**config.mk**
```make
export PLATFORM = asap7
export DESIGN_NAME = keypad_emulator_flat
export DESIGN_NICKNAME = d
export VERILOG_FILES = /design/src/rtl/keypad_pkg.sv /design/src/rtl/keypad_if.sv /design/src/rtl/keypad_fifo.sv /design/src/rtl/keypad_emulator.sv /design/src/flat_wrapper.sv
export SDC_FILE = /design/constraint.sdc
export NUM_CORES = 1
export LEC_CHECK = 0
export BUFFER_PORTS_ARGS = -buffer_cell BUFx4_ASAP7_75t_R
export CAP_MARGIN = 20
export CORE_MARGIN = 1.2
export CORE_UTILIZATION = 35
export CORNER = BC
export DETAILED_ROUTE_END_ITERATION = 12
export SLEW_MARGIN = 20
export SYNTH_ARGS = -nofsm -noshare
export SYNTH_HDL_FRONTEND = slang
export SYNTH_SLANG_ARGS = --single-unit
```
**constraint.sdc**
```tcl
# times in ps, capacitances in fF
create_clock -name clk -period 430 [get_ports clk]
set_input_delay 64.5 -clock clk [delete_from_list [all_inputs] [get_ports clk]]
set_output_delay 64.5 -clock clk [all_outputs]
set_load 2 [all_outputs]
```
**src/rtl/keypad_pkg.sv**
```systemverilog
`default_nettype none
// ============================================================================
//  Module      : keypad_pkg
//  Description : Shared types and constants for the 4x4 hex keypad emulator.
//                Holds the FSM state encoding, the named key codes for the
//                non-digit keys and the key code to {row, col} one-hot map.
//  Revision    : 1.0 - initial release
// ============================================================================
package keypad_pkg;

   // FSM state encoding
   typedef enum logic [1:0] {
      ST_IDLE    = 2'd0,
      ST_PRESS   = 2'd1,
      ST_RELEASE = 2'd2
   } state_t;

   // Named codes for the non-digit keys
   localparam logic [3:0] KEY_A    = 4'd10;
   localparam logic [3:0] KEY_B    = 4'd11;
   localparam logic [3:0] KEY_C    = 4'd12;
   localparam logic [3:0] KEY_STAR = 4'd13;
   localparam logic [3:0] KEY_HASH = 4'd14;
   localparam logic [3:0] KEY_D    = 4'd15;

   // Width of the hold/gap cycle counter (parameters range up to 65535)
   localparam int CNT_W = 16;

   // One-hot position of a key on the matrix
   typedef struct packed {
      logic [3:0] row;
      logic [3:0] col;
   } key_pos_t;

   // Layout: row0 = 1 2 3 A, row1 = 4 5 6 B, row2 = 7 8 9 C, row3 = * 0 # D
   function automatic key_pos_t key_to_pos(input logic [3:0] code);
      key_pos_t   p;
      logic [1:0] r;
      logic [1:0] c;
      r = 2'd0;
      c = 2'd0;
      case (code)
         4'd1:     begin r = 2'd0; c = 2'd0; end
         4'd2:     begin r = 2'd0; c = 2'd1; end
         4'd3:     begin r = 2'd0; c = 2'd2; end
         KEY_A:    begin r = 2'd0; c = 2'd3; end
         4'd4:     begin r = 2'd1; c = 2'd0; end
         4'd5:     begin r = 2'd1; c = 2'd1; end
         4'd6:     begin r = 2'd1; c = 2'd2; end
         KEY_B:    begin r = 2'd1; c = 2'd3; end
         4'd7:     begin r = 2'd2; c = 2'd0; end
         4'd8:     begin r = 2'd2; c = 2'd1; end
         4'd9:     begin r = 2'd2; c = 2'd2; end
         KEY_C:    begin r = 2'd2; c = 2'd3; end
         KEY_STAR: begin r = 2'd3; c = 2'd0; end
         4'd0:     begin r = 2'd3; c = 2'd1; end
         KEY_HASH: begin r = 2'd3; c = 2'd2; end
         default:  begin r = 2'd3; c = 2'd3; end // KEY_D
      endcase
      p.row = 4'b0001 << r;
      p.col = 4'b0001 << c;
      return p;
   endfunction

endpackage
`default_nettype wire

```
**src/rtl/keypad_if.sv**
```systemverilog
`default_nettype none
// ============================================================================
//  Module      : keypad_if
//  Description : Key request handshake bundle (valid/ready with a 4-bit code).
//                master : requester, drives key_code/key_valid
//                slave  : emulator, drives key_ready
//  Revision    : 1.0 - initial release
// ============================================================================
interface keypad_if;
   logic [3:0] key_code;
   logic       key_valid;
   logic       key_ready;

   modport master (output key_code, output key_valid, input key_ready);
   modport slave  (input key_code, input key_valid, output key_ready);
endinterface
`default_nettype wire

```
**src/rtl/keypad_fifo.sv**
```systemverilog
`default_nettype none
// ============================================================================
//  Module      : keypad_fifo
//  Description : Small synchronous FIFO for queued key requests.
//  Ports       : clk, rst (async, active-high)
//                i_push/i_data : write request (ignored when full)
//                i_pop         : read request  (ignored when empty)
//                o_data        : head entry (valid when not empty)
//                o_full/o_empty: occupancy flags
//  Revision    : 1.0 - initial release
// ============================================================================
module keypad_fifo #(
   parameter int WIDTH = 4,
   parameter int DEPTH = 4
) (
   input  wire logic             clk,
   input  wire logic             rst,
   input  wire logic             i_push,
   input  wire logic [WIDTH-1:0] i_data,
   input  wire logic             i_pop,
   output logic      [WIDTH-1:0] o_data,
   output logic                  o_full,
   output logic                  o_empty
);

   localparam int AW = $clog2(DEPTH);
   localparam logic [AW:0] c_depth = (AW+1)'(DEPTH);

   logic [WIDTH-1:0] r_mem [DEPTH];
   logic [AW-1:0]    r_wptr;
   logic [AW-1:0]    r_rptr;
   logic [AW:0]      r_count;
   logic             w_do_push;
   logic             w_do_pop;

   assign o_full    = (r_count == c_depth);
   assign o_empty   = (r_count == '0);
   assign w_do_push = i_push && !o_full;
   assign w_do_pop  = i_pop && !o_empty;
   assign o_data    = r_mem[r_rptr];

   // Storage carries no reset; only pointers and count define validity
   always_ff @(posedge clk) begin
      if (w_do_push) begin
         r_mem[r_wptr] <= i_data;
      end
   end

   // Pointers wrap naturally because DEPTH is a power of two
   always_ff @(posedge clk or posedge rst) begin
      if (rst) begin
         r_wptr  <= '0;
         r_rptr  <= '0;
         r_count <= '0;
      end else begin
         if (w_do_push) begin
            r_wptr <= r_wptr + 1'b1;
         end
         if (w_do_pop) begin
            r_rptr <= r_rptr + 1'b1;
         end
         if (w_do_push && !w_do_pop) begin
            r_count <= r_count + 1'b1;
         end else if (w_do_pop && !w_do_push) begin
            r_count <= r_count - 1'b1;
         end
      end
   end

endmodule
`default_nettype wire

```
**src/rtl/keypad_emulator.sv**
```systemverilog
`default_nettype none
// ============================================================================
//  Module      : keypad_emulator
//  Description : Emulates a 4x4 matrix keypad for an external scanner. Key
//                requests are queued, then each key is held pressed for
//                HOLD_CYCLES and released for GAP_CYCLES before the next one.
//  Ports       : clk, rst (async, active-high)
//                kif   : key request handshake (slave side)
//                col   : column drive from the scanner
//                row   : row sense lines, combinational from col during PRESS
//                s_row : registered, high while a key is pressed
//                busy  : queue non-empty or a press/release in progress
//  Revision    : 1.0 - initial release
// ============================================================================
module keypad_emulator
   import keypad_pkg::*;
#(
   parameter int HOLD_CYCLES = 64,
   parameter int GAP_CYCLES  = 32,
   parameter int FIFO_DEPTH  = 4
) (
   input  wire logic       clk,
   input  wire logic       rst,
   keypad_if.slave         kif,
   input  wire logic [3:0] col,
   output logic      [3:0] row,
   output logic            s_row,
   output logic            busy
);

   localparam logic [CNT_W-1:0] c_hold_m1 = CNT_W'(HOLD_CYCLES - 1);
   localparam logic [CNT_W-1:0] c_gap_m1  = CNT_W'(GAP_CYCLES - 1);

   state_t           r_state;
   state_t           w_state_nxt;
   logic [CNT_W-1:0] r_cnt;
   logic [CNT_W-1:0] w_cnt_nxt;
   logic [3:0]       r_key_row;
   logic [3:0]       r_key_col;
   logic [3:0]       w_key_row_nxt;
   logic [3:0]       w_key_col_nxt;
   logic             r_fifo_seen;
   logic             w_pop;
   logic [3:0]       w_fifo_data;
   logic             w_full;
   logic             w_empty;
   key_pos_t         w_pos;

   keypad_fifo #(
      .WIDTH (4),
      .DEPTH (FIFO_DEPTH)
   ) u_fifo (
      .clk     (clk),
      .rst     (rst),
      .i_push  (kif.key_valid),
      .i_data  (kif.key_code),
      .i_pop   (w_pop),
      .o_data  (w_fifo_data),
      .o_full  (w_full),
      .o_empty (w_empty)
   );

   assign kif.key_ready = !w_full;
   assign w_pos         = key_to_pos(w_fifo_data);
   assign busy          = !w_empty || (r_state != ST_IDLE);

   // Next-state / counter logic
   always_comb begin
      w_state_nxt   = r_state;
      w_cnt_nxt     = r_cnt;
      w_key_row_nxt = r_key_row;
      w_key_col_nxt = r_key_col;
      w_pop         = 1'b0;
      case (r_state)
         ST_IDLE: begin
            // r_fifo_seen delays the start by one cycle after the first
            // write, giving a press two edges after acceptance; when the
            // queue was already occupied it is set and IDLE lasts one cycle.
            if (r_fifo_seen && !w_empty) begin
               w_pop         = 1'b1;
               w_key_row_nxt = w_pos.row;
               w_key_col_nxt = w_pos.col;
               w_cnt_nxt     = c_hold_m1;
               w_state_nxt   = ST_PRESS;
            end
         end
         ST_PRESS: begin
            if (r_cnt == '0) begin
               w_cnt_nxt   = c_gap_m1;
               w_state_nxt = ST_RELEASE;
            end else begin
               w_cnt_nxt = r_cnt - 1'b1;
            end
         end
         ST_RELEASE: begin
            if (r_cnt == '0) begin
               w_state_nxt = ST_IDLE;
            end else begin
               w_cnt_nxt = r_cnt - 1'b1;
            end
         end
         default: begin
            w_state_nxt = ST_IDLE;
         end
      endcase
   end

   always_ff @(posedge clk or posedge rst) begin
      if (rst) begin
         r_state     <= ST_IDLE;
         r_cnt       <= '0;
         r_key_row   <= '0;
         r_key_col   <= '0;
         r_fifo_seen <= 1'b0;
         s_row       <= 1'b0;
      end else begin
         r_state     <= w_state_nxt;
         r_cnt       <= w_cnt_nxt;
         r_key_row   <= w_key_row_nxt;
         r_key_col   <= w_key_col_nxt;
         r_fifo_seen <= !w_empty;
         s_row       <= (w_state_nxt == ST_PRESS);
      end
   end

   // Pure combinational path col -> row, like a real switch closure
   always_comb begin
      row = 4'b0000;
      if ((r_state == ST_PRESS) && ((col & r_key_col) != 4'b0000)) begin
         row = r_key_row;
      end
   end

endmodule
`default_nettype wire

```
**src/flat_wrapper.sv**
```systemverilog
// flat-port wrapper written by rule: the top's interface ports become plain ports
module keypad_emulator_flat import keypad_pkg::*;
#(
   parameter int HOLD_CYCLES = 64,
   parameter int GAP_CYCLES  = 32,
   parameter int FIFO_DEPTH  = 4
)
  (clk, rst, col, row, s_row, busy, kif_key_code, kif_key_valid, kif_key_ready);
  keypad_if kif_i ();
  input  wire logic clk;
  input  wire logic rst;
  input  wire logic [3:0] col;
  output logic      [3:0] row;
  output logic s_row;
  output logic busy;
  input wire logic [$bits(kif_i.key_code)-1:0] kif_key_code;
  input wire logic [$bits(kif_i.key_valid)-1:0] kif_key_valid;
  output wire logic [$bits(kif_i.key_ready)-1:0] kif_key_ready;
  assign kif_i.key_code = kif_key_code;
  assign kif_i.key_valid = kif_key_valid;
  assign kif_key_ready = kif_i.key_ready;
  keypad_emulator #(.HOLD_CYCLES(HOLD_CYCLES), .GAP_CYCLES(GAP_CYCLES), .FIFO_DEPTH(FIFO_DEPTH)) u_core (.clk(clk), .rst(rst), .kif(kif_i), .col(col), .row(row), .s_row(s_row), .busy(busy));
endmodule
```
==> results of run 1 <==
cell families (layout without fill, tap and decap cells):
kind of cell / after synthesis / count (layout) / synth area share [%]
simple gates: 100 / 100 / 23.22
compound gates: 80 / 80 / 20.74
other cells: 1 / 34 / 0.1060
buf+inv: 47 / 60 / 6.254
xor+xnor: 18 / 18 / 7.138
flops: 50 / 50 / 42.54
worst max-delay path by stage:
| stage | cells after the start | startpoint | slack [ps] | end |
|---|---|---|---|---|
| 6_report | 4 | u_core.r_state[0] | 174 | row[1] |
| 4_1_cts | 4 | u_core.r_state[0] | 173 | row[1] |
| 5_1_grt | 4 | u_core.r_state[0] | 168 | row[0] |
| 3_3_place_gp | 6 | u_core.r_cnt[1] | 181 | u_core.r_cnt[10] |
| 2_1_floorplan | 7 | u_core.r_cnt[1] | 199 | u_core.r_cnt[8] |
| 3_5_place_dp | 6 | u_core.r_cnt[1] | 180 | u_core.r_cnt[6] |
registers in the layout, summed over array words and instances, names as in the netlist:
register,cells
u_core.r_state,2
u_core.u_fifo.r_rptr,2
u_core.u_fifo.r_count,3
u_core.u_fifo.r_mem,16
u_core.r_cnt,16
u_core.r_fifo_seen,1
u_core.r_key_row,4
u_core.u_fifo.r_wptr,2
u_core.r_key_col,4
per-layer routing:
metal / wire length [um] / vias to the layer above
M1: - / 1041
M2: 290 / 1383
M3: 291 / 87
M4: 32 / 14
M5: 12 / 0
M6: 0 / 0
M7: 0 / -
worst reg2reg max path, stage delays in order, from the launching register on:
cell and delay (ps):
DFFASRHQNx1 55, AND5x2 39, AND5x2 38, AO211x2 38, NAND2x2 23, NAND2x2 30
AND2x2 20
layout make-up:
| type | instances | area, um2 |
|---|---|---|
| Clock buffer | 5 | 0.5103 |
| Clock inverter | 3 | 0.2479 |
| Fill cell | 578 | 67.30 |
| Inverter | 35 | 1.531 |
| Multi-Input combinational cell | 198 | 21.08 |
| Sequential cell | 50 | 17.55 |
| Tap cell | 78 | 2.274 |
| Tie cell | 34 | 1.487 |
| Timing Repair Buffer | 17 | 1.735 |
where the power goes:
part / total [mW] / internal (mW) / leakage [nW] / switching, mW
combinational: 0.218 / 0.118 / 19.5 / 0.101
sequential: 0.245 / 0.206 / 6.12 / 0.0388
clock: 0.0934 / 0.0327 / 0.560 / 0.0607
total: 0.557 / 0.357 / 26.2 / 0.200
synthesized netlist by cell type (all sizes together):
| library cell | n |
|---|---|
| INV | 35 |
| AO22 | 4 |
| AO32 | 2 |
| OA211 | 13 |
| OR3 | 5 |
| AND4 | 6 |
| OR2 | 2 |
| AO211 | 2 |
| XOR2 | 8 |
| BUF | 12 |
| OR4 | 3 |
| OA21 | 10 |
| AOI22 | 1 |
| AO21 | 35 |
| XNOR2 | 10 |
| DFFASRHQN | 34 |
| NAND2 | 29 |
| AND5 | 2 |
| TIEHI | 1 |
| DFFHQN | 16 |
| AO221 | 2 |
| AND2 | 16 |
| AOI21 | 7 |
| NAND3 | 1 |
| OAI21 | 4 |
| NOR2 | 21 |
| AND3 | 15 |
stage by stage:
step                hold WS, ps  setup WS [ps]  power [mW]
floorplan                 38.04          198.9      0.4500
global placement          39.48          180.6      0.4673
detailed placement        39.99          179.6      0.4692
CTS                       37.80          173.1      0.5606
global route              36.47          168.1      0.5790
finish                    38.00          174.2      0.5568
==> reports/qor.yml, run 1 <==
drt.antenna.violating_nets: 0
placed_cell_area_um2: 45.66
antennaDiodeCount: 0
timing.rr.end: "u_core.r_cnt[10]"
synthesis.area_um2: 41.26
grt_pass1_wl_mm: 1.068
fp-row-count: 39
nNetsFinal: 352
numPortBuffers: 17
irDropWorstVdd_uv: 2824
globalRoute.busiestLayer: "M2"
number_of_buffers_inserted_during_clock_tree_synthesis: 5
cp_top_family: "flip-flops"
design.die.area_um2: 175.7
m3_usage_pct: 8.335
netlist.top_cell.by_area: "DFFASRHQNx1"
max-slew-margin-rel_pct: 33.62
critPathKind: "flip-flop to output port"
route.detailed.drc: 0
crit_path_end_kind: "output port"
utilization_pct: 40.82
initial_core_util_pct: 36.28
postSynthCellCount: 296
global_route.overflow_total: 0
worst_hold_path.num_cells: 2
worstHoldStart: "kif_key_code[0]"
io_pins: 18
ys_ff_latch: 50
rsz0062_at_grt: "no"
worstPathArrival_ps: 191
cts_setup_buffers: 0
synth_cell_types: 34
ys_top_cells_by_area: "DFFASRHQNx1, DFFHQNx1, AO21x1, NAND2x1, NOR2x1"
layout_cell_share_with_drive_strength_beyond_1_pct: 26.32
synth_top_area_share_pct: 31.24
clk_pin_slew_ps: 23
htree_num_levels: 2
critical_path_buf_inv_count: 2
dp_hpwl_um: 474.8
grt_max_degree: 35
drt_first_iter_violations: 67
fin_crit_ps: 255.8
synth_area_per_cell_um2: 0.1394
dp_cells: 412
post_drt_via_cell_ratio: 6.012
cts_tree: "built"
count_of_final_setup_violators: 0
synth.yosys.warnings: 1
fmax_mhz: 3909
area_growth_syn_to_layout_pct: 12.51
drt-pass1-iter-count: 3
routed-via-count: 2525
tightest_slew_ps: 212.4
hold_path.class: "input pin to flip-flop"
final_cell_mix: "INVx1, AO21x1, DFFASRHQNx1, TIEHIx1, NAND2x1"
final_common_cell: "INVx1"
path_max_fanout: 6
globalRouteTotalUtil_pct: 4.468
drt-total-wl_um: 627
critical-path-max-stage-delay_ps: 55
outcome: "complete, no violations"
groute.layer.m2.usage_pct: 11.15
worstPathRequired_ps: 366
finalHoldViolations: 0
total_of_max_cap_violations: 0
placeableCoreArea_um2: 113.7
clock_latency_on_the_worst_skew_pair_ps: 45
fin_worst_skew_ps: 3.617
whs_endpoint: "u_core.u_fifo.r_mem[1][0]"
r2r_path_start: "u_core.r_cnt[1]"
resized_after_cts: 0
grt_use_m4_pct: 1.271
worstRegToRegCells: 6
pwr_density_cell_nw_per_um2: 12000
place_congestion: 0.5343
path_cells: "INVx1 > AND2x2 > AND3x1 > BUFx4"
final_design_area_no_fill_um2: 46.42
root_buffer_master: "BUFx4"
synth_seq_area_share_pct: 42.54
die_y_um: 13.26
layout_worst_path_cycle_share_pct: 59.49
finalMaxSlewViolations: 0
clock_path_buffers: 2
fin_tns_setup_ps: 0
leakage_nw: 26.18
drt-wirelength-per-cell_um: 1.493
first_global_vias: 2320
worstSetupStartpointType: "flip-flop"
cts_num_sinks: 50
flop2flop_setup_slack_ps: 176
instances_no_fill: 420
cts_hold_buffers: 0
horiz_die_dim_um: 13.26
cpMaxStageDelayCell: "DFFASRHQNx1"
No activity file was read; power rests on OpenSTA's default activity.
==> run 2, diff against run 1 <==
clock period = 260 ps   (was 430 ps; I/O delays follow)
==> reports/qor.yml, run 2 (synthesis results as in run 1) <==
outcome: "complete, no violations"
r2r_path_start: "u_core.r_cnt[3]"
final_common_cell: "INVx1"
cts_hold_buffers: 0  # unchanged
final_cell_mix: "INVx1, AO21x1, DFFASRHQNx1, TIEHIx1, NAND2x1"
max-slew-margin-rel_pct: 73.15  # +40 points
pwr_density_cell_nw_per_um2: 19700  # +64%
fin_crit_ps: 240.5
globalRouteTotalUtil_pct: 4.661  # +0.19 points
global_route.overflow_total: 0  # unchanged
nNetsFinal: 361  # +2.6%
cts_num_sinks: 50  # unchanged
area_growth_syn_to_layout_pct: 14.49
hold_path.class: "input pin to flip-flop"
fmax_mhz: 4158
fp-row-count: 39  # unchanged
fin_worst_skew_ps: 4.938  # +1.321 ps
grt_pass1_wl_mm: 1.102  # +3.2%
first_global_vias: 2415  # +4.1%
io_pins: 18  # unchanged
clk_pin_slew_ps: 22  # about the same
root_buffer_master: "BUFx4"
final_design_area_no_fill_um2: 47.24  # +1.8%
leakage_nw: 27.39  # +4.6%
drt-wirelength-per-cell_um: 1.517  # +1.6%
cts_setup_buffers: 0  # unchanged
placeableCoreArea_um2: 113.7  # unchanged
drt-pass1-iter-count: 3  # unchanged
total_of_max_cap_violations: 0  # unchanged
drt-total-wl_um: 651  # +3.8%
layout_cell_share_with_drive_strength_beyond_1_pct: 28.21  # +1.9 points
clock_path_buffers: 2  # unchanged
p_total_uw: 930.4  # +67%
worstPathRequired_ps: 303  # -62 ps
count_of_final_setup_violators: 0  # unchanged
routed-via-count: 2601  # +3.0%
post_drt_via_cell_ratio: 6.063  # +0.85%
cts_tree: "built"
critPathKind: "flip-flop to flip-flop"
cpMaxStageDelayCell: "DFFASRHQNx1"
worst_setup_path_startpoint: "u_core.r_cnt[3]"
tightest_slew_ps: 85.94  # -126.5 ps
clock_latency_on_the_worst_skew_pair_ps: 46  # +2 ps
irDropWorstVdd_uv: 5106  # +81%
htree_num_levels: 2  # unchanged
place_congestion: 0.5298  # -0.84%
worstHoldStart: "kif_key_code[0]"
antennaDiodeCount: 0  # unchanged
grt_max_degree: 35  # unchanged
crit_path_end_kind: "flip-flop"
rsz0062_at_grt: "no"
ff_latch_area_um2: 17.55  # unchanged
die_y_um: 13.26  # unchanged
drt_first_iter_violations: 70  # +4.5%
finalMaxSlewViolations: 0  # unchanged
dp_hpwl_um: 484.2  # +2.0%
placed_cell_area_um2: 46.45  # +1.7%
fill_cells: 601  # +4.0%
drt.antenna.violating_nets: 0  # unchanged
worstSetupStartpointType: "flip-flop"
design.die.area_um2: 175.7  # unchanged
critical-path-max-stage-delay_ps: 50  # -5 ps
resized_after_cts: 0  # unchanged
layout_worst_path_cycle_share_pct: 92.49
worstPathArrival_ps: 284  # +92 ps
path_cells: "AND5x2 > AND5x2 > AO211x2 > NAND2x2 > NAND2x2 > BUFx3 > NAND2x1"
route.detailed.drc: 0  # unchanged
finalHoldViolations: 0  # unchanged
numPortBuffers: 17  # unchanged
fin_tns_setup_ps: 0  # unchanged
largestRegisters: "u_core.r_cnt: 16 flops, u_core.u_fifo.r_mem: 16 flops"
initial_core_util_pct: 36.28  # unchanged
number_of_buffers_inserted_during_clock_tree_synthesis: 5  # unchanged
horiz_die_dim_um: 13.26  # unchanged
path_max_fanout: 12  # +6
multiInputGateArea_um2: 21.08  # unchanged
run 2: cell count changes in the layout (fill, tap and decap cells not counted), sizes merged:
cell,delta
BUF,+9
run 2: worst paths after layout:
kind | end | slack (ps) | cells after the start
max in group asynchronous | u_core.r_cnt[2] | 216 | 3
setup reg to reg | u_core.r_cnt[4] | 20 | 7
hold reg to reg | u_core.r_key_col[2] | 40 | 1
hold / removal | u_core.u_fifo.r_mem[0][0] | 14 | 2
min in group asynchronous | u_core.r_key_col[2] | 22 | 3
setup / recovery | u_core.r_cnt[4] | 20 | 7
run 2: critical path, delay by kind of cell (launching register included):
kind                   cells  cell delay, ps
AOI/OAI and AO/OA          1              38
DFF                        1              50
buffers and inverters      1              21
and+or+nand+nor            5             126
run 2: routing by layer:
metal  wire length (um)  global-route usage [%]  vias to the layer above
M6                    0                       0                        0
M3                  309                   8.896                       71
M7                    0                       0                        -
M4                   32                   1.360                       14
M1                    -                       -                     1060
M5                   13                   1.353                        0
M2                  295                   11.20                     1456
run 2: per-stage QoR:
step	utilization, %	cells	hold WS [ps]	worst slack, ps
floorplan	-	329	38.04	28.93
global placement	40.85	421	39.60	22.30
detailed placement	40.85	421	40.00	21.57
CTS	41.54	429	11.95	18.84
global route	41.54	429	11.15	12.16
finish	41.54	429	13.51	19.52
run 2: report_power, final:
group | internal, mW | switching [mW]
clock network | 0.0550 | 0.104
logic | 0.199 | 0.173
registers | 0.341 | 0.0588
run 2: layout make-up:
type,count,area share (%)
multi-input cells,198,44.63
flip-flops and latches,50,37.16
repair buffers,26,5.340
well taps,78,4.815
inverters,35,3.241
tie cells,34,3.148
clock buffers,5,1.080
clock inverters,3,0.5864
==> run 3, diff against run 2 <==
SYNTH_HIERARCHICAL = 1   (was default)
SYNTH_MINIMUM_KEEP_SIZE = 0   (was default)
==> reports/qor.yml, run 3 <==
final_cell_mix: "INVx1, AO21x1, DFFASRHQNx1, TIEHIx1"
synth_area_per_cell_um2: 0.1342  # -3.7%
place_worst_setup_slack_ps: 30.28  # +8.715 ps
dp_cells: 437  # +3.8%
critPathKind: "flip-flop to output port"
path_max_fanout: 6  # -6
groute.layer.m2.usage_pct: 12.58  # +1.4 points
worst_setup_path_startpoint: "u_core/s_row"
root_buffer_master: "BUFx4"
cts_num_sinks: 50  # unchanged
instances_no_fill: 445  # +3.7%
drt.antenna.violating_nets: 0  # unchanged
rsz0062_at_grt: "no"
fin_tns_setup_ps: 0  # unchanged
tightest_slew_ps: 168.2  # +82.26 ps
grt_pass1_wl_mm: 1.187  # +7.7%
fill_cells: 604  # +0.50%
clk_pin_slew_ps: 24  # +2 ps
synth_top_area_share_pct: 30.40  # -0.84 points
placed_cell_area_um2: 46.95  # +1.1%
library_cell_with_the_highest_instance_count_after_synthesis: "INVx1"
die_y_um: 13.41  # +1.1%
fin_crit_ps: 233.3  # -7.181 ps
route.detailed.drc: 0  # unchanged
layout_worst_path_cycle_share_pct: 89.73  # -2.8 points
pwr_density_cell_nw_per_um2: 38410  # +95%
fp-row-count: 40  # +2.6%
postSynthCellCount: 316  # +6.8%
synth_seq_area_share_pct: 41.40  # -1.1 points
ys_ff_latch: 50  # unchanged
r2r_path_start: "u_core/r_cnt[1]"
routedLengthm2_um: 318  # +7.8%
fmax_mhz: 4286  # +3.1%
irDropWorstVdd_uv: 13730  # +170%
leakage_nw: 26.28  # -4.1%
fin_worst_skew_ps: 3.723  # -1.216 ps
netlist.top_cell.by_area: "DFFASRHQNx1"
number_of_buffers_inserted_during_clock_tree_synthesis: 5  # unchanged
area_growth_syn_to_layout_pct: 13.48
grt_max_degree: 28  # -20%
finalHoldViolations: 0  # unchanged
placeableCoreArea_um2: 118.4  # +4.1%
post_drt_via_cell_ratio: 6.375  # +5.2%
antennaDiodeCount: 0  # unchanged
drt_first_iter_violations: 97  # +39%
max-slew-margin-rel_pct: 47.44  # -26 points
count_of_final_setup_violators: 0  # unchanged
globalRoute.busiestLayer: "M2"
largestRegisters: "u_core/r_cnt: 16 flops, u_core/u_fifo/r_mem: 16 flops"
ff_latch_area_um2: 17.55  # unchanged
cell_types_with_the_highest_counts_after_synthesis: "INVx1, AO21x1, DFFASRHQNx1"
finalMaxSlewViolations: 0  # unchanged
clock_path_buffers: 2  # unchanged
resized_after_cts: 0  # unchanged
cts_tree: "built"
synth_cell_types: 40  # +18%
dp_hpwl_um: 529.8  # +9.4%
htree_num_levels: 2  # unchanged
m4RoutedLength_um: 41  # +28%
detailroute.wirelength.m3_um: 329  # +6.5%
design.die.area_um2: 179.7  # +2.3%
cts_setup_buffers: 0  # unchanged
multiInputGateArea_um2: 21.16  # +0.35%
cts_hold_buffers: 0  # unchanged
synth.yosys.warnings: 34  # +33
synth_flop_cell: "DFFASRHQNx1"
synthesis.area_um2: 42.40  # +2.8%
synth_async_sr_flop_share_pct: 68.00  # unchanged
drt-wirelength-per-cell_um: 1.578  # +4.0%
clock_latency_on_the_worst_skew_pair_ps: 45  # -2 ps
worstSetupStartpointType: "flip-flop"
ys_top_cells_by_area: "DFFASRHQNx1, DFFHQNx1, AO21x1, AOI21x1, AND3x1"
m3_usage_pct: 8.773  # -0.12 points
crit_path_end_kind: "output port"
final_common_cell: "INVx1"
layout_cell_share_with_drive_strength_beyond_1_pct: 26.03  # -2.2 points
io_pins: 18  # unchanged
outcome: "complete, no violations"
numPortBuffers: 17  # unchanged
worstPathArrival_ps: 194  # -89 ps
globalRouteTotalUtil_pct: 4.890  # +0.23 points
hold_path.class: "input pin to async pin"
finalHoldWorstSlack_ps: 6.325  # -7.183 ps
total_of_max_cap_violations: 0  # unchanged
nNetsFinal: 375  # +3.9%
place_congestion: 0.5087  # -4.0%
routed-via-count: 2837  # +9.1%
worst_slack_ps: 26.70  # +7.181 ps
horiz_die_dim_um: 13.41  # +1.1%
worstPathRequired_ps: 221  # -82 ps
initial_core_util_pct: 35.81  # -0.47 points
global_route.overflow_total: 0  # unchanged
first_global_vias: 2524  # +4.5%
drt-total-wl_um: 702  # +7.8%
drt-pass1-iter-count: 3  # unchanged
grt_use_m4_pct: 1.369  # +0.0095 points
final_design_area_no_fill_um2: 48.11  # +1.9%
[run 3: cell count changes after synthesis, moves of 7 or more]
cell / delta
AOI21x1: +10
OR3x1: +9
AND3x1: +7
AO21x2: +7
NAND2x1: -9
AND2x2: -7
[run 3: path summary, 6_finish.rpt]
kind | end | slack, ps | depth (start not counted)
min reg2reg | u_core/r_cnt[15] | 37 | 1
min | u_core/u_fifo/r_wptr[1] | 6 | 2
max | row[0] | 27 | 5
min in group clk | u_core/u_fifo/r_mem[2][1] | 13 | 2
max in group asynchronous | u_core/r_key_col[0] | 193 | 2
max reg2reg | u_core/r_cnt[4] | 28 | 5
[run 3: stage by stage]
stage / util (%) / power [mW]
detailed placement: 39.66 / 1.649
CTS: 40.64 / 1.856
finish: 40.64 / 1.848
global placement: 39.66 / 1.639
floorplan: - / 1.539
global route: 40.64 / 1.921
[run 3: power breakdown]
group | switching [mW] | internal (mW) | total [mW]
clock | 0.106 | 0.105 | 0.211
sequential | 0.123 | 0.493 | 0.616
combinational | 0.514 | 0.508 | 1.02
[run 3: per-layer routing]
layer | vias up | part of all wire [%]
M6 | 0 | 0
M7 | - | 0
M4 | 12 | 5.8
M3 | 90 | 47
M2 | 1596 | 45
M1 | 1139 | -
M5 | 0 | 1.9
[run 3: critical path, cell delays in order, from the launching register on]
cell	delay, ps
DFFASRHQNx1	58
INVx1	19
AND2x2	25
NAND2x1	19
NOR2x1	9
BUFx4	20
[run 3: area by class of cell]
type                    count  share of cell area, %
inverters                  41                  3.758
flip-flops and latches     50                  36.48
tie cells                  34                  3.091
clock inverters             2                 0.4545
repair buffers             27                  5.424
well taps                  80                  4.848
multi-input cells         205                  43.97
clock buffers               6                  1.970
[run 3: logic make-up after synthesis]
family	synth area share, %
buf+inv	8.494
compound gates	24.24
flops	41.40
other cells	0.2063
simple gates	22.21
xor+xnor	3.439
